The PDK used here is ASAP7 with modified .lib files: the timing, capacitance and power values were changed, while the .lef, .gds and wire RC files are unchanged. All results below are for the modified .lib, and differ from what the original PDK gives.

[config.mk]
export PLATFORM = asap7
export DESIGN_NAME = ram_be_pipe
export DESIGN_NICKNAME = d
export VERILOG_FILES = /design/src/rtl/ram_pkg.sv /design/src/rtl/ram_rd_pipe.sv /design/src/rtl/ram_be_pipe.sv
export SDC_FILE = /design/constraint.sdc
export NUM_CORES = 1
export LEC_CHECK = 0
export BUFFER_PORTS_ARGS = -buffer_cell BUFx2_ASAP7_75t_R
export CORE_AREA = 2 2 37.7 45
export CORNER = TC
export CTS_CLUSTER_DIAMETER = 8
export DETAILED_ROUTE_END_ITERATION = 8
export DIE_AREA = 0 0 39.7 47
export PLACE_DENSITY = 0.51
export SLEW_MARGIN = 10
export SYNTH_ARGS = -nofsm -noshare
export SYNTH_HDL_FRONTEND = slang
export SYNTH_SLANG_ARGS = --single-unit
export TC_NLDM_LIB_FILES = /design/modified/asap7sc7p5t_AO_RVT_TT_nldm_211120.lib /design/modified/asap7sc7p5t_INVBUF_RVT_TT_nldm_220122.lib /design/modified/asap7sc7p5t_OA_RVT_TT_nldm_211120.lib /design/modified/asap7sc7p5t_SIMPLE_RVT_TT_nldm_211120.lib /design/modified/asap7sc7p5t_SEQ_RVT_TT_nldm_220123.lib
[constraint.sdc]
# times in ps, capacitances in fF
create_clock -name clk -period 460 [get_ports clk]
set_input_delay 46 -clock clk [delete_from_list [all_inputs] [get_ports clk]]
set_output_delay 46 -clock clk [all_outputs]
set_load 5 [all_outputs]
[src/rtl/ram_pkg.sv]
// Shared defaults and FSM state type for the byte-enable RAM with read pipeline.
package ram_pkg;

    localparam int unsigned DEF_ADDR_WIDTH = 4;
    localparam int unsigned DEF_DATA_WIDTH = 32;
    localparam int unsigned DEF_RD_LATENCY = 1;
    localparam int unsigned CLK_PERIOD     = 10;

    typedef enum logic {
        StInit,
        StRun
    } state_e;

endpackage

[src/rtl/ram_rd_pipe.sv]
// Fixed-latency read response pipeline: valid and data shift together, data holds when idle.
module ram_rd_pipe #(
    parameter int unsigned DATA_WIDTH = 32,
    parameter int unsigned RD_LATENCY = 1
) (
    input  logic                  clk,
    input  logic                  rst_n,
    input  logic                  in_valid,
    input  logic [DATA_WIDTH-1:0] in_data,
    output logic                  out_valid,
    output logic [DATA_WIDTH-1:0] out_data
);

    logic [RD_LATENCY-1:0] vld_q;
    logic [DATA_WIDTH-1:0] data_q [RD_LATENCY];

    // Data stages load only behind a valid bit so the output keeps the last response.
    always_ff @(posedge clk or negedge rst_n) begin
        if (!rst_n) begin
            vld_q <= '0;
            for (int i = 0; i < RD_LATENCY; i++) begin
                data_q[i] <= '0;
            end
        end else begin
            vld_q[0] <= in_valid;
            if (in_valid) begin
                data_q[0] <= in_data;
            end
            for (int i = 1; i < RD_LATENCY; i++) begin
                vld_q[i] <= vld_q[i-1];
                if (vld_q[i-1]) begin
                    data_q[i] <= data_q[i-1];
                end
            end
        end
    end

    assign out_valid = vld_q[RD_LATENCY-1];
    assign out_data  = data_q[RD_LATENCY-1];

endmodule

[src/rtl/ram_be_pipe.sv]
// Single-port byte-enable RAM that zero-fills itself after reset or clr, with a
// RD_LATENCY-cycle read response path.
module ram_be_pipe
    import ram_pkg::*;
#(
    parameter int unsigned ADDR_WIDTH = DEF_ADDR_WIDTH,
    parameter int unsigned DATA_WIDTH = DEF_DATA_WIDTH,
    parameter int unsigned RD_LATENCY = DEF_RD_LATENCY
) (
    input  logic                    clk,
    input  logic                    rst_n,
    input  logic                    req_valid,
    output logic                    req_ready,
    input  logic                    req_write,
    input  logic [ADDR_WIDTH-1:0]   req_addr,
    input  logic [DATA_WIDTH-1:0]   req_wdata,
    input  logic [DATA_WIDTH/8-1:0] req_be,
    output logic                    rsp_valid,
    output logic [DATA_WIDTH-1:0]   rsp_rdata,
    input  logic                    clr,
    output logic                    init_busy
);

    localparam int unsigned DEPTH    = 2 ** ADDR_WIDTH;
    localparam int unsigned BE_WIDTH = DATA_WIDTH / 8;
    localparam logic [ADDR_WIDTH-1:0] CNT_LAST = ADDR_WIDTH'(DEPTH - 1);

    state_e                state_q;
    logic [ADDR_WIDTH-1:0] cnt_q;

    logic                  accept;
    logic                  wr_en;
    logic [ADDR_WIDTH-1:0] wr_addr;
    logic [DATA_WIDTH-1:0] wr_data;
    logic [BE_WIDTH-1:0]   wr_be;
    logic                  rd_en;
    logic [DATA_WIDTH-1:0] rd_word;

    logic [DATA_WIDTH-1:0] mem [DEPTH];

    always_ff @(posedge clk or negedge rst_n) begin
        if (!rst_n) begin
            state_q <= StInit;
            cnt_q   <= '0;
        end else begin
            case (state_q)
                StInit: begin
                    if (clr) begin
                        cnt_q <= '0;
                    end else begin
                        cnt_q <= cnt_q + 1'b1;
                        if (cnt_q == CNT_LAST) begin
                            state_q <= StRun;
                        end
                    end
                end
                StRun: begin
                    if (clr) begin
                        state_q <= StInit;
                        cnt_q   <= '0;
                    end
                end
                default: begin
                    state_q <= StInit;
                    cnt_q   <= '0;
                end
            endcase
        end
    end

    assign req_ready = (state_q == StRun) && !clr;
    assign init_busy = (state_q == StInit);
    assign accept    = req_valid && req_ready;

    // The clear sequence and user writes share the one write port.
    always_comb begin
        if (state_q == StInit) begin
            wr_en   = 1'b1;
            wr_addr = cnt_q;
            wr_data = '0;
            wr_be   = '1;
        end else begin
            wr_en   = accept && req_write;
            wr_addr = req_addr;
            wr_data = req_wdata;
            wr_be   = req_be;
        end
    end

    always_ff @(posedge clk) begin
        if (wr_en) begin
            for (int i = 0; i < BE_WIDTH; i++) begin
                if (wr_be[i]) begin
                    mem[wr_addr][8*i +: 8] <= wr_data[8*i +: 8];
                end
            end
        end
    end

    assign rd_en   = accept && !req_write;
    assign rd_word = mem[req_addr];

    ram_rd_pipe #(
        .DATA_WIDTH (DATA_WIDTH),
        .RD_LATENCY (RD_LATENCY)
    ) u_rd_pipe (
        .clk       (clk),
        .rst_n     (rst_n),
        .in_valid  (rd_en),
        .in_data   (rd_word),
        .out_valid (rsp_valid),
        .out_data  (rsp_rdata)
    );

endmodule

[asap7_excerpts/config.mk]
# Some lines of asap7/config.mk
# The design's config.mk overrides what is set with ?=.
export DONT_USE_CELLS          = *x1p*_ASAP7* *xp*_ASAP7*
export DONT_USE_CELLS          += SDF* ICG*
export PLACE_DENSITY ?= 0.60
export MIN_ROUTING_LAYER       ?= M2
export MIN_CLK_ROUTING_LAYER   ?= M4
export MAX_ROUTING_LAYER       ?= M7
[asap7_excerpts/tech.lef]
# Some lines of asap7/lef/asap7_tech_1x_201209.lef
LAYER M2
  TYPE ROUTING ;
  DIRECTION HORIZONTAL ;
  WIDTH 0.018 ;
  PITCH 0.045 0.036 ;
END M2
LAYER M3
  TYPE ROUTING ;
  DIRECTION VERTICAL ;
  PITCH 0.036 ;
  WIDTH 0.018 ;
END M3
LAYER M4
  TYPE ROUTING ;
  DIRECTION HORIZONTAL ;
  PITCH 0.048 ;
  WIDTH 0.024 ;
END M4
LAYER M5
  TYPE ROUTING ;
  DIRECTION VERTICAL ;
  PITCH 0.048 ;
  WIDTH 0.024 ;
END M5
LAYER M6
  TYPE ROUTING ;
  DIRECTION HORIZONTAL ;
  PITCH 0.064 ;
  WIDTH 0.032 ;
END M6
LAYER M7
  TYPE ROUTING ;
  DIRECTION VERTICAL ;
  PITCH 0.064 ;
  WIDTH 0.032 ;
  TYPE ROUTING ;
  DIRECTION VERTICAL ;
END M7
# Some lines of asap7/lef/asap7sc7p5t_28_R_1x_220121a.lef
SITE asap7sc7p5t
  CLASS CORE ;
  SIZE 0.054 BY 0.270 ;
END asap7sc7p5t
[asap7_excerpts/setRC.tcl]
# Some lines of asap7/setRC.tcl
# kohm/um and fF/um, for estimates until the routed wires are extracted.
set_layer_rc -layer M2 -resistance 4.62311E-02 -capacitance 1.84542E-01
set_layer_rc -layer M3 -resistance 3.63251E-02 -capacitance 1.53955E-01
set_layer_rc -layer M4 -resistance 2.03083E-02 -capacitance 1.89434E-01
set_layer_rc -layer M5 -resistance 1.93005E-02 -capacitance 1.71593E-01
set_layer_rc -layer M6 -resistance 1.18619E-02 -capacitance 1.76146E-01
set_layer_rc -layer M7 -resistance 1.25311E-02 -capacitance 1.47030E-01
set_wire_rc -signal -resistance 3.23151E-02 -capacitance 1.73323E-01
set_wire_rc -clock -resistance 5.13971E-02 -capacitance 1.44549E-01
[asap7_excerpts/modified/cells.lib]
/* modified .lib: these are not the original PDK's values */
/* Excerpt of the modified library that the flow read. It holds, for a selection of cell families,
   the type with the most total area after synthesis of run 1. Some cells of the worst setup path
   after synthesis of run 1 are included. Delay tables are given for some arcs of that path, cut to
   the rows and columns near its slews and loads. Of an arc's conditions, only those that set its
   delay on the path are kept. Further tables are examples, with their first few index points only.
   All files have the units and conditions of the first. Everything else is left out. */
/* /design/modified/asap7sc7p5t_AO_RVT_TT_nldm_211120.lib (modified) */
library (asap7sc7p5t_AO_RVT_TT_nldm_211120) {
  delay_model : table_lookup;
  capacitive_load_unit (1,ff);
  leakage_power_unit : "1pW";
  time_unit : "1ps";
  voltage_unit : "1V";
  nom_voltage : 0.7;
  lu_table_template (delay_template_7x7_x1) {
    variable_1 : input_net_transition;
    variable_2 : total_output_net_capacitance;
  }
  cell (AO21x1_ASAP7_75t_R) {
    area : 0.08748;
    leakage_power () {
      value : 60.6665;
    }
    pin (Y) {
      direction : output;
      function : "(A1 * A2) + (B)";
    }
    pin (A1) {
      direction : input;
      capacitance : 0.589387;
    }
    pin (A2) {
      direction : input;
      capacitance : 0.604221;
    }
    pin (B) {
      direction : input;
      capacitance : 0.604981;
    }
  }
  cell (AO221x1_ASAP7_75t_R) {
    area : 0.1458;
    pin (Y) {
      direction : output;
      function : "(A1 * A2) + (B1 * B2) + (C)";
      timing () {
        related_pin : "B2";
        timing_sense : positive_unate;
        timing_type : combinational;
        when : "(A1 * !A2 * B1 * !C)";
        cell_fall (delay_template_7x7_x1) {
          index_1 ("10, 20, 40, 80");
          index_2 ("0.72, 1.44");
          values ( \
            "19.2474, 21.6564", \
            "21.1583, 23.5711", \
            "25.0922, 27.5131", \
            "30.9416, 33.4636" \
          );
        }
      }
    }
    pin (A1) {
      direction : input;
      capacitance : 0.500225;
    }
    pin (A2) {
      direction : input;
      capacitance : 0.463862;
    }
    pin (B1) {
      direction : input;
      capacitance : 0.548906;
    }
    pin (B2) {
      direction : input;
      capacitance : 0.514051;
    }
    pin (C) {
      direction : input;
      capacitance : 0.510557;
    }
  }
}
/* /design/modified/asap7sc7p5t_INVBUF_RVT_TT_nldm_220122.lib (modified) */
library (asap7sc7p5t_INVBUF_RVT_TT_nldm_211120) {
  lu_table_template (delay_template_7x7_x1) {
    variable_1 : input_net_transition;
    variable_2 : total_output_net_capacitance;
  }
  cell (BUFx2_ASAP7_75t_R) {
    area : 0.0729;
    leakage_power () {
      value : 84.5841;
    }
    pin (Y) {
      direction : output;
      function : "A";
    }
    pin (A) {
      direction : input;
      capacitance : 0.448794;
    }
  }
  cell (BUFx3_ASAP7_75t_R) {
    area : 0.08748;
    pin (Y) {
      direction : output;
      function : "A";
      timing () {
        related_pin : "A";
        timing_sense : positive_unate;
        timing_type : combinational;
        cell_fall (delay_template_7x7_x1) {
          index_1 ("5, 10, 20, 40");
          index_2 ("5.76, 11.52, 23.04");
          values ( \
            "23.0779, 29.8609, 42.8041", \
            "24.8101, 31.6161, 44.5675", \
            "28.5323, 35.1656, 48.105", \
            "35.1063, 41.9376, 54.755" \
          );
        }
      }
    }
    pin (A) {
      direction : input;
      capacitance : 0.528856;
    }
  }
  cell (BUFx6f_ASAP7_75t_R) {
    area : 0.1458;
    pin (Y) {
      direction : output;
      function : "A";
      timing () {
        related_pin : "A";
        timing_sense : positive_unate;
        timing_type : combinational;
        cell_fall (delay_template_7x7_x1) {
          index_1 ("40, 80, 160");
          index_2 ("5.76, 11.52");
          values ( \
            "30.1943, 34.171", \
            "38.8756, 43.0182", \
            "50.6493, 55.1788" \
          );
        }
      }
    }
    pin (A) {
      direction : input;
      capacitance : 1.01041;
    }
  }
  cell (INVx1_ASAP7_75t_R) {
    area : 0.04374;
    leakage_power () {
      value : 53.2052;
    }
    pin (Y) {
      direction : output;
      function : "!A";
      timing () {
        related_pin : "A";
        timing_sense : negative_unate;
        timing_type : combinational;
        cell_rise (delay_template_7x7_x1) {
          index_1 ("5, 10, 20");
          index_2 ("0.72, 1.44");
          values ( \
            "5.18036, 7.38094", \
            "6.52452, 8.71193", \
            "8.6949, 11.4514" \
          );
        }
      }
    }
    pin (A) {
      direction : input;
      capacitance : 0.68812;
    }
  }
}
/* /design/modified/asap7sc7p5t_OA_RVT_TT_nldm_211120.lib (modified) */
library (asap7sc7p5t_OA_RVT_TT_nldm_211120) {
  lu_table_template (delay_template_7x7_x1) {
    variable_1 : input_net_transition;
    variable_2 : total_output_net_capacitance;
  }
  power_lut_template (power_template_7x7_x1) {
    variable_1 : input_transition_time;
    variable_2 : total_output_net_capacitance;
  }
  cell (OA21x2_ASAP7_75t_R) {
    area : 0.10206;
    leakage_power () {
      value : 88.911;
    }
    pin (Y) {
      direction : output;
      function : "(A1 * B) + (A2 * B)";
      timing () {
        related_pin : "B";
        timing_sense : positive_unate;
        timing_type : combinational;
        when : "(A1 * !A2)";
        cell_rise (delay_template_7x7_x1) {
          index_1 ("5, 10, 20");
          index_2 ("1.44, 2.88, 5.76");
          values ( \
            "14.3832, 16.8105, 21.0208", \
            "15.1428, 17.5689, 21.7883", \
            "16.6534, 19.0756, 23.2874" \
          );
        }
      }
      internal_power () {
        related_pin : "B";
        when : "(!A1 * A2)";
        rise_power (power_template_7x7_x1) {
          index_1 ("5, 10, 20");
          index_2 ("1.44, 2.88, 5.76");
          values ( \
            "0.188795, 0.197919, 0.207175", \
            "0.18477, 0.193619, 0.203112", \
            "0.180222, 0.184318, 0.194629" \
          );
        }
      }
    }
    pin (A1) {
      direction : input;
      capacitance : 0.671168;
    }
    pin (A2) {
      direction : input;
      capacitance : 0.707718;
    }
    pin (B) {
      direction : input;
      capacitance : 0.692911;
    }
  }
}
/* /design/modified/asap7sc7p5t_SIMPLE_RVT_TT_nldm_211120.lib (modified) */
library (asap7sc7p5t_SIMPLE_RVT_TT_nldm_211120) {
  lu_table_template (delay_template_7x7_x1) {
    variable_1 : input_net_transition;
    variable_2 : total_output_net_capacitance;
  }
  power_lut_template (power_template_7x7_x1) {
    variable_1 : input_transition_time;
    variable_2 : total_output_net_capacitance;
  }
  cell (AND2x2_ASAP7_75t_R) {
    area : 0.08748;
    leakage_power () {
      value : 97.3609;
    }
    pin (Y) {
      direction : output;
      function : "(A * B)";
      timing () {
        related_pin : "A";
        timing_sense : positive_unate;
        timing_type : combinational;
        cell_rise (delay_template_7x7_x1) {
          index_1 ("5, 10, 20");
          index_2 ("1.44, 2.88");
          values ( \
            "15.8935, 18.8242", \
            "16.8842, 19.8061", \
            "18.7724, 21.6893" \
          );
        }
      }
    }
    pin (A) {
      direction : input;
      capacitance : 0.43016;
    }
    pin (B) {
      direction : input;
      capacitance : 0.468427;
    }
  }
  cell (NAND2x1_ASAP7_75t_R) {
    area : 0.08748;
    leakage_power () {
      value : 47.4425;
    }
    pin (Y) {
      direction : output;
      function : "(!A) + (!B)";
      timing () {
        related_pin : "B";
        timing_sense : negative_unate;
        timing_type : combinational;
        cell_rise (delay_template_7x7_x1) {
          index_1 ("5, 10, 20, 40");
          index_2 ("0.72, 1.44");
          values ( \
            "5.47235, 7.46369", \
            "6.6053, 8.55959", \
            "8.65046, 10.9069", \
            "11.5543, 14.633" \
          );
        }
      }
      internal_power () {
        related_pin : "B";
        rise_power (power_template_7x7_x1) {
          index_1 ("5, 10, 20");
          index_2 ("0.72, 1.44");
          values ( \
            "0.224918, 0.233865", \
            "0.21607, 0.22308", \
            "0.207316, 0.21265" \
          );
        }
      }
    }
    pin (A) {
      direction : input;
      capacitance : 0.821852;
    }
    pin (B) {
      direction : input;
      capacitance : 0.821975;
    }
  }
  cell (NOR2x1_ASAP7_75t_R) {
    area : 0.08748;
    leakage_power () {
      value : 44.3139;
    }
    pin (Y) {
      direction : output;
      function : "(!A * !B)";
      timing () {
        related_pin : "A";
        timing_sense : negative_unate;
        timing_type : combinational;
        cell_rise (delay_template_7x7_x1) {
          index_1 ("5, 10, 20");
          index_2 ("0.72, 1.44, 2.88");
          values ( \
            "9.78094, 12.7377, 18.5626", \
            "11.3655, 14.3456, 20.2008", \
            "13.8814, 17.1975, 23.0841" \
          );
        }
      }
    }
    pin (A) {
      direction : input;
      capacitance : 0.901224;
    }
    pin (B) {
      direction : input;
      capacitance : 0.915462;
    }
  }
  cell (OR3x1_ASAP7_75t_R) {
    area : 0.08748;
    pin (Y) {
      direction : output;
      function : "(A) + (B) + (C)";
      timing () {
        related_pin : "C";
        timing_sense : positive_unate;
        timing_type : combinational;
        cell_fall (delay_template_7x7_x1) {
          index_1 ("5, 10, 20, 40");
          index_2 ("2.88, 5.76");
          values ( \
            "30.7314, 39.1714", \
            "31.6692, 40.0845", \
            "33.3575, 41.8002", \
            "36.4442, 44.8632" \
          );
        }
      }
    }
    pin (A) {
      direction : input;
      capacitance : 0.65066;
    }
    pin (B) {
      direction : input;
      capacitance : 0.608368;
    }
    pin (C) {
      direction : input;
      capacitance : 0.608683;
    }
  }
  cell (OR4x1_ASAP7_75t_R) {
    area : 0.10206;
    leakage_power () {
      value : 81.7207;
    }
    pin (Y) {
      direction : output;
      function : "(A) + (B) + (C) + (D)";
    }
    pin (A) {
      direction : input;
      capacitance : 0.655793;
    }
    pin (B) {
      direction : input;
      capacitance : 0.60704;
    }
    pin (C) {
      direction : input;
      capacitance : 0.602555;
    }
    pin (D) {
      direction : input;
      capacitance : 0.623955;
    }
  }
  cell (TIEHIx1_ASAP7_75t_R) {
    area : 0.04374;
    leakage_power () {
      value : 0.84176;
    }
    pin (H) {
      direction : output;
      function : "1";
    }
  }
  cell (XNOR2x2_ASAP7_75t_R) {
    area : 0.16038;
    leakage_power () {
      value : 137.191;
    }
    pin (Y) {
      direction : output;
      function : "(A * B) + (!A * !B)";
      timing () {
        related_pin : "A";
        timing_sense : positive_unate;
        timing_type : combinational;
        when : "B";
        cell_rise (delay_template_7x7_x1) {
          index_1 ("5, 10");
          index_2 ("1.44, 2.88");
          values ( \
            "18.0987, 21.1532", \
            "19.053, 22.107" \
          );
        }
      }
    }
    pin (A) {
      direction : input;
      capacitance : 0.894843;
    }
    pin (B) {
      direction : input;
      capacitance : 0.86512;
    }
  }
}
/* /design/modified/asap7sc7p5t_SEQ_RVT_TT_nldm_220123.lib (modified) */
library (asap7sc7p5t_SEQ_RVT_TT_nldm_220123) {
  lu_table_template (delay_template_7x7) {
    variable_1 : input_net_transition;
    variable_2 : total_output_net_capacitance;
  }
  power_lut_template (passive_power_template_7x1) {
    variable_1 : input_transition_time;
  }
  cell (DFFASRHQNx1_ASAP7_75t_R) {
    area : 0.37908;
    pin (QN) {
      direction : output;
      function : "IQN";
      timing () {
        related_pin : "CLK";
        timing_sense : non_unate;
        timing_type : rising_edge;
        cell_fall (delay_template_7x7) {
          index_1 ("5, 10");
          index_2 ("5.76, 11.52, 23.04");
          values ( \
            "97.5808, 123.735, 170.655", \
            "99.6731, 125.833, 172.748" \
          );
        }
      }
    }
    pin (CLK) {
      direction : input;
      capacitance : 0.36569;
    }
    pin (D) {
      direction : input;
      capacitance : 0.443726;
    }
    pin (RESETN) {
      direction : input;
      capacitance : 0.584434;
    }
    pin (SETN) {
      direction : input;
      capacitance : 0.852766;
    }
    ff (IQN,IQNN) {
      clear : "!SETN";
      clocked_on : "CLK";
      next_state : "!D";
      preset : "!RESETN";
    }
  }
  cell (DFFHQNx1_ASAP7_75t_R) {
    area : 0.2916;
    leakage_power () {
      value : 195.276;
    }
    pin (QN) {
      direction : output;
      function : "IQN";
    }
    pin (CLK) {
      direction : input;
      capacitance : 0.375041;
      internal_power () {
        when : "(!D * !QN)";
        fall_power (passive_power_template_7x1) {
          index_1 ("5, 10");
          values ( \
            "0.395948, 0.393579" \
          );
        }
      }
    }
    pin (D) {
      direction : input;
      capacitance : 0.441469;
    }
    ff (IQN,IQNN) {
      clocked_on : "CLK";
      next_state : "!D";
    }
  }
}
Results with the modified .lib:
# Word level (Yosys, flattened, before mapping)
# Memory sizes are Yosys's and may differ from the RTL's. A register that Yosys moved wholly into a read port is not among the register bits.
# Cells that the tools add are included.
[op_classes] reduce_logical=7 n_addsub=1 eq_ne=2 n_mux=23 n_bitwise=1
[op_table] operator="$mux 32" count=1
[op_table] operator="$mux 1" count=16
[op_table] operator="$mux 4" count=4
[op_table] operator="$pmux 4 s2" count=1
[op_table] operator="$add 4x1->4 const B" count=1
[op_table] operator="$eq 4x4->1 const B" count=1
[op_table] operator="$logic_and 1x1->1" count=4
[op_table] operator="$logic_not 1->1" count=3
[op_table] operator="$ne 2x2->1 const B" count=1
[op_table] operator="$pmux 1 s2" count=1
[op_table] operator="$not 1->1" count=1
[word_totals] mem_bits_rw=512 mem_count=1 word_cells=38 register_bits=6 output_inout_bits=35 in_bits=45
[mem_list] memory="mem" words=16 word_bits=32 rd=1 rd_clocked_by_memory_dff=1 write_ports=1 line="ram_be_pipe.sv:39" rtl="logic [DATA_WIDTH-1:0] mem [DEPTH];"

# Logic depth before layout (Yosys ltp)
# Gate-level depths: netlist of run 1.
[depth] ltp_word=7 depth_mapped=9 mapped_depth_nobuf=6

# Cells and area by module
# From an unflattened synthesis of run 1, not the netlist that was laid out.
[hier_totals] cells_unflattened=2795 hier_area_um2=384.285
[modules_own_cells] module="ram_be_pipe" seq_area_each_um2=151.195 instances=1 cells_each=2656 area_per_inst_um2=362.896
[modules_own_cells] module="ram_rd_pipe" seq_area_each_um2=12.510 instances=1 cells_each=139 area_per_inst_um2=21.389

# Worst setup path after synthesis of run 1
# OpenSTA, ideal clock, no wires.
[synth_timing] kind="register -> register" from="reg state_q" to="mem mem[13][13]" setup_ps=14.9 slack_ps=133.0 arrival_time_ps=312.1 path_buffers=4 required_time_ps=445.1 synth_period_minus_slack_ps=327.0 stages_incl_launch_ff=9 path_cell_list="DFFASRHQNx1 > BUFx6f > OR3x1 > BUFx3 > AO221x1 > BUFx3 > BUFx4f > NAND2x1 > OA21x2"
[synth_between] elab_chain_cells=6 word_cells_on_any_way=10 classes_between="7 x mux; 3 x reduce/logical"
[synth_rtl] element="start, declared" line="ram_be_pipe.sv:28" rtl="state_e state_q;"
[synth_rtl] element="start signal, assigned" line="ram_be_pipe.sv:43" rtl="state_q <= StInit;"
[synth_rtl] element="start signal, assigned" line="ram_be_pipe.sv:53" rtl="state_q <= StRun;"
[synth_rtl] element="start signal, assigned" line="ram_be_pipe.sv:59" rtl="state_q <= StInit;"
[synth_rtl] element="$logic_and 1x1->1" line="ram_be_pipe.sv:71" rtl="assign req_ready = (state_q == StRun) && !clr;"
[synth_rtl] element="$logic_and 1x1->1" line="ram_be_pipe.sv:73" rtl="assign accept = req_valid && req_ready;"
[synth_rtl] element="$logic_and 1x1->1" line="ram_be_pipe.sv:83" rtl="wr_en = accept && req_write;"
[synth_rtl] element="$mux 1" line="ram_be_pipe.sv:77" rtl="if (state_q == StInit) begin"
[synth_rtl] element="$mux 1" line="ram_be_pipe.sv:91" rtl="if (wr_en) begin"
[synth_rtl] element="$mux 1 (implied by the code)" line="ram_be_pipe.sv:94" rtl="mem[wr_addr][8*i +: 8] <= wr_data[8*i +: 8];"
[synth_rtl] element="end, declared" line="ram_be_pipe.sv:39"
# Several ways; a longest one is shown, not always the timed one.

# Final worst setup path of run 1
[layout_timing] from="reg state_q" to="mem mem[13][8]"
# Same word-level chain as after synthesis.

# Cells and area after synthesis of run 1, for the excerpt's cell types
[synth_cells_by_type] lib_cell="DFFHQNx1" count=512 total_area_um2=149.299
[synth_cells_by_type] lib_cell="NAND2x1" count=778 total_area_um2=68.059
[synth_cells_by_type] lib_cell="OA21x2" count=487 total_area_um2=49.703
[synth_cells_by_type] lib_cell="DFFASRHQNx1" count=38 total_area_um2=14.405
[synth_cells_by_type] lib_cell="BUFx2" count=163 total_area_um2=11.883
[synth_cells_by_type] lib_cell="INVx1" count=181 total_area_um2=7.917
[synth_cells_by_type] lib_cell="AO21x1" count=76 total_area_um2=6.648
[synth_cells_by_type] lib_cell="AND2x2" count=74 total_area_um2=6.474
[synth_cells_by_type] lib_cell="AO221x1" count=37 total_area_um2=5.395
[synth_cells_by_type] lib_cell="BUFx3" count=54 total_area_um2=4.724
[synth_cells_by_type] lib_cell="OR4x1" count=42 total_area_um2=4.287
[synth_cells_by_type] lib_cell="NOR2x1" count=38 total_area_um2=3.324
[synth_cells_by_type] lib_cell="OR3x1" count=31 total_area_um2=2.712
[synth_cells_by_type] lib_cell="BUFx6f" count=16 total_area_um2=2.333
[synth_cells_by_type] lib_cell="XNOR2x2" count=2 total_area_um2=0.321
[synth_cells_by_type] lib_cell="TIEHIx1" count=1 total_area_um2=0.044
[synth_cells_by_type] lib_cell="other types (18)" count=311 total_area_um2=40.576
[synth_cells_by_type] lib_cell="total" count=2841 total_area_um2=378.103

# Worst setup path after synthesis of run 1, arc by arc
# OpenSTA, ideal clock, no wires.
[synth_path_start] kind="register -> register" launch_clock_arrival_ps=0.0
[synth_arcs] lib_cell="DFFASRHQNx1" arc="CLK->QN" edge_in_out="rise->fall" in_slew_ps=0.0 output_load_fF=9.16 arc_delay_ps=110.9 out_arrival_ps=110.9
[synth_arcs] lib_cell="BUFx6f" arc="A->Y" edge_in_out="fall->fall" in_slew_ps=93.6 output_load_fF=7.11 arc_delay_ps=41.9 out_arrival_ps=152.8
[synth_arcs] lib_cell="OR3x1" arc="C->Y" edge_in_out="fall->fall" in_slew_ps=16.3 output_load_fF=3.58 arc_delay_ps=34.8 out_arrival_ps=187.6
[synth_arcs] lib_cell="BUFx3" arc="A->Y" edge_in_out="fall->fall" in_slew_ps=25.2 output_load_fF=6.66 arc_delay_ps=31.3 out_arrival_ps=218.9
[synth_arcs] lib_cell="AO221x1" arc="B2->Y" edge_in_out="fall->fall" in_slew_ps=20.1 output_load_fF=0.53 arc_delay_ps=20.5 out_arrival_ps=239.4
[synth_arcs] lib_cell="BUFx3" arc="A->Y" edge_in_out="fall->fall" in_slew_ps=7.4 output_load_fF=5.78 arc_delay_ps=23.9 out_arrival_ps=263.3
[synth_arcs] lib_cell="BUFx4f" arc="A->Y" edge_in_out="fall->fall" in_slew_ps=17.9 output_load_fF=7.27 arc_delay_ps=27.1 out_arrival_ps=290.4
[synth_arcs] lib_cell="NAND2x1" arc="B->Y" edge_in_out="fall->rise" in_slew_ps=17.2 output_load_fF=0.69 arc_delay_ps=8.0 out_arrival_ps=298.4
[synth_arcs] lib_cell="OA21x2" arc="B->Y" edge_in_out="rise->rise" in_slew_ps=12.1 output_load_fF=0.44 arc_delay_ps=13.8 out_arrival_ps=312.1
[synth_path_end] arrival_time_ps=312.1 required_time_ps=445.1 slack_ps=133.0

Results with the modified .lib:
==> results of run 1 <==
-- registers in the layout, summed over array words and instances, names as in the netlist --
signal	count
u_rd_pipe.out_valid	1
mem	512
cnt_q	4
state_q	1
u_rd_pipe.out_data	32
-- kinds of logic (layout without fill, tap and decap cells) --
group / Yosys count / in the layout / synth area share [%]
AOI/OAI and AO/OA: 870 / 870 / 25.9
xor gates and xnor gates: 3 / 3 / 0.127
buffers and inverters: 436 / 381 / 7.75
DFF: 550 / 550 / 43.3
other: 1 / 38 / 0.0116
and+or+nand+nor: 981 / 981 / 22.9
-- worst min path at each step --
| stage | to | cells after the start |
|---|---|---|
| final | mem[5][18] | 3 |
| after global routing | mem[11][21] | 3 |
| after CTS | mem[5][18] | 3 |
| after detailed placement | mem[2][20] | 2 |
| after global placement | mem[2][15] | 2 |
| after floorplan | cnt_q[0] | 0 |
-- per-stage QoR --
stage | hold slack, ps | setup WS (ps) | total power (W)
6_report | 8.36 | 104 | 0.00374
5_1_grt | 3.11 | 91.9 | 0.00386
4_1_cts | 0.417 | 106 | 0.00376
3_5_place_dp | 61.8 | 110 | 0.00243
3_3_place_gp | 61.9 | 110 | 0.00243
2_1_floorplan | 20.4 | 133 | 0.00235
-- final cells by class --
class | count | area, um^2 | share of cell area, %
clock buffers | 52 | 19.9 | 4.93
clock inverters | 30 | 3.79 | 0.940
inverters | 183 | 8.05 | 2.00
multi-input cells | 1854 | 185 | 45.9
flip-flops and latches | 550 | 164 | 40.6
well taps | 396 | 11.5 | 2.86
tie cells | 38 | 1.66 | 0.412
repair buffers | 116 | 9.39 | 2.33
-- worst register-to-register path, delay by kind of cell (launching register included) --
kind	cells	stage delay (ps)
simple gates	1	76
buf+inv	2	74
flops	1	78
compound gates	2	112
-- synth_stat cells (all sizes together) (6+ instances only) --
cell       number  share of area (%)
NOR2           39               0.92
AOI22          12               0.46
OR2             8               0.19
INV           183                2.1
BUF           253                5.6
AO21           76                1.8
AO33           39                1.5
OR5             6               0.19
DFFHQN        512                 39
NAND2         778                 18
OR4            42                1.1
OA211         161                5.0
OA21          487                 13
AOI21          14               0.43
AND2           74                1.7
AO211          20                1.2
OAI21           8               0.25
DFFASRHQN      38                3.8
OR3            31               0.72
AO221          37                1.4
-- power by group --
| group | total (W) | switching [W] | internal (W) |
|---|---|---|---|
| Combinational | 0.000900 | 0.000342 | 0.000559 |
| Sequential | 0.00151 | 0.000197 | 0.00131 |
| Clock | 0.00133 | 0.000552 | 0.000775 |
-- layer usage --
metal,GRT usage (%),part of all wire [%],routed length [um]
M5,0.916,1.7,166
M2,14.8,44,4220
M4,1.62,7.8,752
M6,0,0.010,1
M7,0,0,0
M3,11.6,47,4490
-- timing repair --
action | CTS | global route
hold buffers | 8 | 0
hold endpoints to repair | 44 | 0
setup buffers | 0 | 0
==> Implementation_results.wiki, run 1 <==
{| class="wikitable"
! Metric !! Value
|-
| Vias in the first global route || 21313
|-
| Highest achievable clock rate || 2810 MHz
|-
| Min Tclk post-route || 356 ps
|-
| Measured slew at the worst slew-check pin || 304 ps
|-
| Yosys warnings || 1
|-
| Via count || 25066
|-
| I/O Pins || 80
|-
| Maximum number of pins on one net before global-route repair || 94
|-
| Capturing instance or port of the critical path || mem[13][8]
|-
| Remaining antenna violation count || 0
|-
| Average via count per standard cell || 7.79
|-
| Total number of clock tree sinks || 550
|-
| Number of placed cells counting well taps || 3129
|-
| Horizontal extent of the die || 39.7 um
|-
| Setup Crit Path Kind || flip-flop to flip-flop
|-
| Number of DRC violations after detailed routing || 0
|-
| Fraction of final layout cells sized beyond drive strength 1 || 35.4%
|-
| Reg2reg setup slack || 104 ps
|-
| Standard-cell rows || 158
|-
| Clock Tree Buf Depth || 3
|-
| Register-to-Register Path Depth || 5
|-
| GP Congestion || 0.543
|-
| Core Region || 0.00152 mm^2
|-
| Post-synthesis register bit count || 550
|-
| Root buffer cell || BUFx16f
|-
| Slowest cell on the critical path || DFFASRHQNx1
|-
| Routed length per instance || 2.99 um
|-
| Filler cells || 6561
|-
| Vert. Die Dim || 47 um
|-
| Per-instance average area after synthesis || 0.133 um^2
|-
| End of the worst register-to-register path || mem[13][8]
|-
| Overall Global Routing Usage || 5.95%
|-
| Async S/R FF share, synth || 6.91%
|-
| Prevailing post-synth register cell || DFFHQNx1
|-
| Total setup violations reported at the end of the flow || 0
|-
| Count of different cell masters after synthesis || 34
|-
| Stage delay of the slowest cell on the critical path || 78 ps
|-
| Instance count of the mapped netlist || 2841
|-
| Clock tree from TritonCTS || built
|-
| Cells along the critical path || INVx2 -> BUFx6f -> OR3x1 -> AO221x1 -> OA21x2
|-
| Setup TNS after final layout || 0 ps
|-
| Initial cell density of the core || 24.9%
|-
| Power density over cell area || 9270 mW/mm^2
|-
| Wire length of the first global-routing pass || 13.7 mm
|-
| Critical path depth || 5
|-
| Max IR drop VDD || 3320 uV
|-
| Core Util, Final || 26.5%
|-
| Post-synthesis instance area || 378 um^2
|-
| Remaining global-route overflow || 0
|-
| Sequential-to-total area share from yosys stat || 43.3%
|-
| Area post-placement || 379 um^2
|-
| Max-cap violations || 0
|-
| Crit Path Max Fanout || 26
|-
| Worst clock skew || 8.52 ps
|-
| Launching element of the worst setup path || state_q
|-
| Worst-Skew Late Latency || 86 ps
|-
| Most used cells in the layout excluding fill and tap cells || NAND2x1, DFFHQNx1, OA21x2, INVx1, OA211x2
|-
| Total buffers and inverters traversed by the critical path || 2
|-
| Number of clock buffers inserted by TritonCTS || 44
|-
| Number of nets at the end of the flow || 2832
|-
| Data required, critical path || 527 ps
|-
| Hold Fails Final Rpt || 0
|-
| Count of pins over their slew limit || 0
|-
| DR pass1 iterations || 4
|-
| Headroom to the max-slew limit || 4.86%
|-
| Post-route clock period utilization || 77.5%
|-
| Start point of the worst hold path || req_wdata[18]
|-
| Reg-to-reg critical path startpoint || state_q
|-
| Commonest non-fill, non-tap cell in the layout || NAND2x1
|-
| Final wirelength || 9.63 mm
|-
| Clock transition time at the flip-flop clock pins of the worst setup and hold paths || 16 ps
|-
| Arrival time of data at the critical path endpoint || 424 ps
|-
| DPL Wire Length || 5.85 mm
|-
| Critical path capture point type || flip-flop
|-
| Leakage || 235 nW
|-
| RSZ-0062 raised after global routing || false
|-
| Kind of launch point of the worst setup path || flip-flop
|-
| Outcome || finished, final reports clean
|-
| H-tree levels || 2
|-
| Final instance area || 403 um^2
|-
| Synth-to-Final Area Change || 6.60%
|-
| Family of cells with the greatest summed delay on the critical path || compound AO/OA/AOI/OAI gates
|-
| Count of instances resized after the clock tree is built || 0
|-
| Die Outline Area || 0.00187 mm^2
|-
| Count of buffers from port buffering || 79
|-
| Number of standard cells in the final layout excluding fillers || 3219
|-
| Drt initial violations || 623
|-
| Hold crit path type || input pin to flip-flop
|-
| N_diodes || 0
|}
Power figures use the tool's default switching activity.
==> run 2, diff against run 1 <==
- clock period: 460 -> 350 ps (I/O delays scaled with it)
Results with the modified .lib:
==> Implementation_results.wiki, run 2 (synthesized netlist as in run 1, its figures left out) <==
{| class="wikitable"
! Metric !! Value
|-
| Outcome || finished, final reports clean
|-
| Placement-stage worst setup slack || 23.3 ps
|-
| Synth-to-Final Area Change || 7.44%
|-
| Initial cell density of the core || 24.9%
|-
| Arrival time of data at the critical path endpoint || 398 ps
|-
| Leakage || 236 nW
|-
| Cell depth of the worst hold path || 3
|-
| Launching element of the worst setup path || state_q
|-
| Remaining global-route overflow || 0
|-
| Fraction of final layout cells sized beyond drive strength 1 || 36.5%
|-
| Via count || 24997
|-
| Clock transition time at the flip-flop clock pins of the worst setup and hold paths || 15 ps
|-
| Reg2reg setup slack || 16 ps
|-
| Vert. Die Dim || 47 um
|-
| Post-route clock period utilization || 95.5%
|-
| Remaining antenna violation count || 0
|-
| Number of nets at the end of the flow || 2891
|-
| Routed length per instance || 2.82 um
|-
| Vias in the first global route || 21492
|-
| Area of all sequential standard cells || 164 um^2
|-
| Max IR drop VDD || 4430 uV
|-
| Setup Crit Path Kind || flip-flop to flip-flop
|-
| Register-to-Register Path Depth || 5
|-
| Max reg flops || 512
|-
| Drt initial violations || 481
|-
| Number of clock buffers inserted by TritonCTS || 39
|-
| N_diodes || 0
|-
| GP Congestion || 0.549
|-
| Total number of clock tree sinks || 550
|-
| Commonest non-fill, non-tap cell in the layout || NAND2x1
|-
| Clock tree from TritonCTS || built
|-
| Number of DRC violations after detailed routing || 0
|-
| Hold Fails Final Rpt || 0
|-
| Count of instances resized after the clock tree is built || 0
|-
| Clock Tree Buf Depth || 3
|-
| Multi-input combinational cell area || 185 um^2
|-
| Register name with the most flops || mem
|-
| Kind of launch point of the worst setup path || flip-flop
|-
| H-tree levels || 2
|-
| Worst-Skew Late Latency || 86 ps
|-
| Root buffer cell || BUFx16f
|-
| Post-CTS repair timing setup buffer count || 0
|-
| Final wirelength || 9.22 mm
|-
| Horizontal extent of the die || 39.7 um
|-
| Count of pins over their slew limit || 0
|-
| Setup TNS after final layout || 0 ps
|-
| Max-cap violations || 0
|-
| DR pass1 iterations || 5
|-
| Die Outline Area || 0.00187 mm^2
|-
| Min Tclk post-route || 334 ps
|-
| Measured slew at the worst slew-check pin || 182 ps
|-
| Start point of the worst hold path || req_wdata[9]
|-
| DPL Wire Length || 5.96 mm
|-
| Maximum number of pins on one net before global-route repair || 60
|-
| Hold crit path type || input pin to flip-flop
|-
| Average via count per standard cell || 7.65
|-
| RSZ-0062 raised after global routing || false
|-
| Count of buffers from port buffering || 79
|-
| Data required, critical path || 414 ps
|-
| I/O Pins || 80
|-
| Destination of the worst hold path || mem[15][9]
|-
| Power density over cell area || 11700 mW/mm^2
|-
| Highest achievable clock rate || 2990 MHz
|-
| Reg-to-reg critical path startpoint || state_q
|-
| End of the worst register-to-register path || mem[5][0]
|-
| Wire length of the first global-routing pass || 13.3 mm
|-
| Most used cells in the layout excluding fill and tap cells || NAND2x1, DFFHQNx1, OA21x2, INVx1, OA211x2
|-
| Standard-cell rows || 158
|-
| Critical path capture point type || flip-flop
|-
| Headroom to the max-slew limit || 43.1%
|-
| Total setup violations reported at the end of the flow || 0
|-
| Number of placed cells counting well taps || 3161
|-
| Filler cells || 6596
|-
| Crit Path Max Fanout || 16
|-
| Core Region || 0.00152 mm^2
|-
| Number of standard cells in the final layout excluding fillers || 3269
|-
| Overall Global Routing Usage || 5.73%
|-
| Final setup slack of the worst path || 15.8 ps
|-
| Worst clock skew || 10.2 ps
|}
## run 2: metal layers
layer  vias up  track usage (%)  wire length [um]
M1        9502                -                 -
M2       14475             14.7              4250
M3         929             11.0              4210
M4          91             1.25               595
M5           0             1.02               165
M6           0                0                 0
M7           -                0                 0
## run 2: worst max-delay path, cell delays in order, from the launching register on
cell and delay, ps:
DFFASRHQNx1 85, INVx2 29, BUFx6f 30, OR3x1 57
AO221x1 74, OA21x2 26
## run 2: timing repair
item,in CTS,in global routing
endpoints found under the hold margin,514,0
endpoints found under the setup margin,0,0
hold buffers,40,0
## run 2: worst max-delay path by stage
stage | endpoint | slack (ps)
after global routing | mem[5][0] | 9
after CTS | mem[9][10] | 21
after global placement | u_rd_pipe.out_data[5] | 23
final | mem[5][0] | 16
after floorplan | mem[13][13] | 23
after detailed placement | u_rd_pipe.out_data[5] | 23
## run 2: metrics by stage
step                      hold WS (ps)  cell area (um^2)  total power, W  util (%)
final                             10.2               406         0.00476      26.7
after global routing              7.45               406         0.00493      26.7
after CTS                        0.119               406         0.00479      26.7
after detailed placement          61.9               382         0.00320      25.1
after global placement            61.8               382         0.00320      25.1
after floorplan                   9.39               380         0.00308         -
## run 2: layout make-up
cell class,count,area share [%]
multi-input cells,1854,45.6
flip-flops and latches,550,40.3
clock buffers,52,4.60
repair buffers,180,3.70
well taps,396,2.84
inverters,183,1.98
clock inverters,16,0.614
tie cells,38,0.409
## run 2: power breakdown
part	switching, W	internal, W
Combinational	0.000448	0.000740
Sequential	0.000260	0.00172
Clock	0.000650	0.000937
Total	0.00136	0.00340
==> run 3, diff against run 2 <==
- ABC_AREA: not set -> 0
- CORE_AREA: 2 2 37.7 45 -> 2 2 26.1 31.1
- DIE_AREA: 0 0 39.7 47 -> 0 0 28.1 33.1
- PLACE_DENSITY: 0.51 -> 0.83
Results with the modified .lib:
==> Implementation_results.wiki, run 3 (synthesized netlist as in run 1, its figures left out) <==
{| class="wikitable"
! Metric !! Value
|-
| Commonest non-fill, non-tap cell in the layout || NAND2x1
|-
| Kind of launch point of the worst setup path || flip-flop
|-
| DPL Wire Length || 5.22 mm
|-
| Synth-to-Final Area Change || 4.27%
|-
| Register-to-Register Path Depth || 4
|-
| Hold crit path type || input pin to flip-flop
|-
| Measured slew at the worst slew-check pin || 206 ps
|-
| Power density over cell area || 10900 mW/mm^2
|-
| Average via count per standard cell || 8.14
|-
| Root buffer cell || BUFx8
|-
| Clock tree from TritonCTS || built
|-
| Min Tclk post-route || 339 ps
|-
| Max IR drop VDD || 6010 uV
|-
| Core Util, Final || 56.8%
|-
| Maximum number of pins on one net before global-route repair || 53
|-
| Count of buffers from port buffering || 79
|-
| Post-route clock period utilization || 97.0%
|-
| Critical path capture point type || flip-flop
|-
| DR pass1 iterations || 6
|-
| Remaining global-route overflow || 0
|-
| Stage delay of the slowest cell on the critical path || 96 ps
|-
| Start point of the worst hold path || req_wdata[29]
|-
| Clock transition time at the flip-flop clock pins of the worst setup and hold paths || 18 ps
|-
| Final wirelength || 8.02 mm
|-
| Number of DRC violations after detailed routing || 0
|-
| N_diodes || 0
|-
| Standard-cell rows || 107
|-
| Max reg flops || 512
|-
| Hold Worst Slack || 4.02 ps
|-
| Wire length of the first global-routing pass || 12.3 mm
|-
| Core Region || 694 um^2
|-
| Vias in the first global route || 22906
|-
| Routed length per instance || 2.59 um
|-
| Number of clock buffers inserted by TritonCTS || 30
|-
| Overall Global Routing Usage || 9.92%
|-
| Leakage || 229 nW
|-
| Outcome || finished, final reports clean
|-
| Vert. Die Dim || 33.1 um
|-
| I/O Pins || 80
|-
| Max-cap violations || 0
|-
| Worst-Skew Late Latency || 100 ps
|-
| Initial cell density of the core || 54.5%
|-
| Total number of clock tree sinks || 550
|-
| Slowest cell on the critical path || DFFASRHQNx1
|-
| Fraction of final layout cells sized beyond drive strength 1 || 37.0%
|-
| Reg-to-reg critical path startpoint || state_q
|-
| Clock Tree Buf Depth || 3
|-
| Total setup violations reported at the end of the flow || 0
|-
| H-tree levels || 1
|-
| Cell depth of the worst hold path || 4
|-
| Number of nets at the end of the flow || 2906
|-
| Setup Crit Path Kind || flip-flop to flip-flop
|-
| Remaining antenna violation count || 0
|-
| Headroom to the max-slew limit || 35.7%
|-
| Count of pins over their slew limit || 0
|-
| Via count || 25234
|-
| Die Outline Area || 930 um^2
|-
| Horizontal extent of the die || 28.1 um
|-
| Pwr Total || 0.00431 W
|-
| Data required, critical path || 433 ps
|-
| Drt initial violations || 800
|-
| RSZ-0062 raised after global routing || false
|-
| Destination of the worst hold path || mem[3][29]
|-
| Cells along the critical path || INVx2 -> OR3x1 -> AO221x1 -> OA21x2
|-
| Register name with the most flops || mem
|-
| Highest achievable clock rate || 2950 MHz
|-
| Worst clock skew || 9.88 ps
|-
| GP Congestion || 0.568
|-
| Filler cells || 3249
|-
| Crit Path Max Fanout || 22
|-
| End of the worst register-to-register path || mem[10][13]
|-
| Arrival time of data at the critical path endpoint || 422 ps
|-
| Most used cells in the layout excluding fill and tap cells || NAND2x1, DFFHQNx1, OA21x2, INVx1, OA211x2
|-
| Number of standard cells in the final layout excluding fillers || 3099
|-
| Reg2reg setup slack || 11 ps
|-
| Hold Fails Final Rpt || 0
|-
| Number of placed cells counting well taps || 2966
|}
## run 3: cell count changes in the layout (fill, tap and decap cells not counted), sizes merged
cell / change
BUF: +12
INV: +4
CKINVDC: -4
## run 3: what timing repair did
item	CTS	global route
endpoints found under the hold margin	565	0
hold buffers	75	0
setup buffers	0	2
resized for setup	3	2
endpoints found under the setup margin	205	262
## run 3: where the power goes
group / internal (W) / total [W] / switching, W
clock: 0.000548 / 0.00113 / 0.000579
combinational: 0.000742 / 0.00120 / 0.000456
sequential: 0.00172 / 0.00199 / 0.000270
total: 0.00301 / 0.00431 / 0.00130
## run 3: layout make-up
type	count	area [um^2]	area share, %
timing repair buffer	204	16.5	4.18
clock buffer	40	11.5	2.92
sequential	550	164	41.5
tie	38	1.66	0.422
tap	214	6.24	1.58
multi-input combinational	1854	185	47.0
clock inverter	16	1.50	0.381
inverter	183	8.05	2.04
## run 3: worst max-delay path by stage
stage | start | end | slack [ps]
2_1_floorplan | state_q | mem[13][13] | 23
3_3_place_gp | state_q | mem[11][31] | -1
3_5_place_dp | state_q | mem[11][31] | -7
4_1_cts | state_q | mem[5][3] | 0.08
5_1_grt | state_q | mem[10][0] | 12
6_report | state_q | mem[10][13] | 11
## run 3: per-stage QoR
step	cell area [um^2]	setup slack (ps)	setup TNS (ps)
after floorplan	380	23.0	0
after global placement	376	-1.30	-1.98
after detailed placement	376	-6.60	-127
after CTS	394	0.0802	0
after global routing	394	11.9	0
final	394	10.6	0
## run 3: critical path, delay by kind of cell (launching register included)
family	cells	cell delay [ps]
AOI/OAI and AO/OA	2	99
buffers and inverters	1	45
and+or+nand+nor	1	73
DFF	1	96
## run 3: metal layers
| metal | wire [um] | vias up | track usage [%] |
|---|---|---|---|
| M1 | - | 9529 | - |
| M2 | 2800 | 13950 | 22.5 |
| M3 | 4060 | 1563 | 21.4 |
| M4 | 888 | 192 | 1.90 |
| M5 | 267 | 0 | 2.11 |
| M6 | 0 | 0 | 0 |
| M7 | 0 | - | 0 |
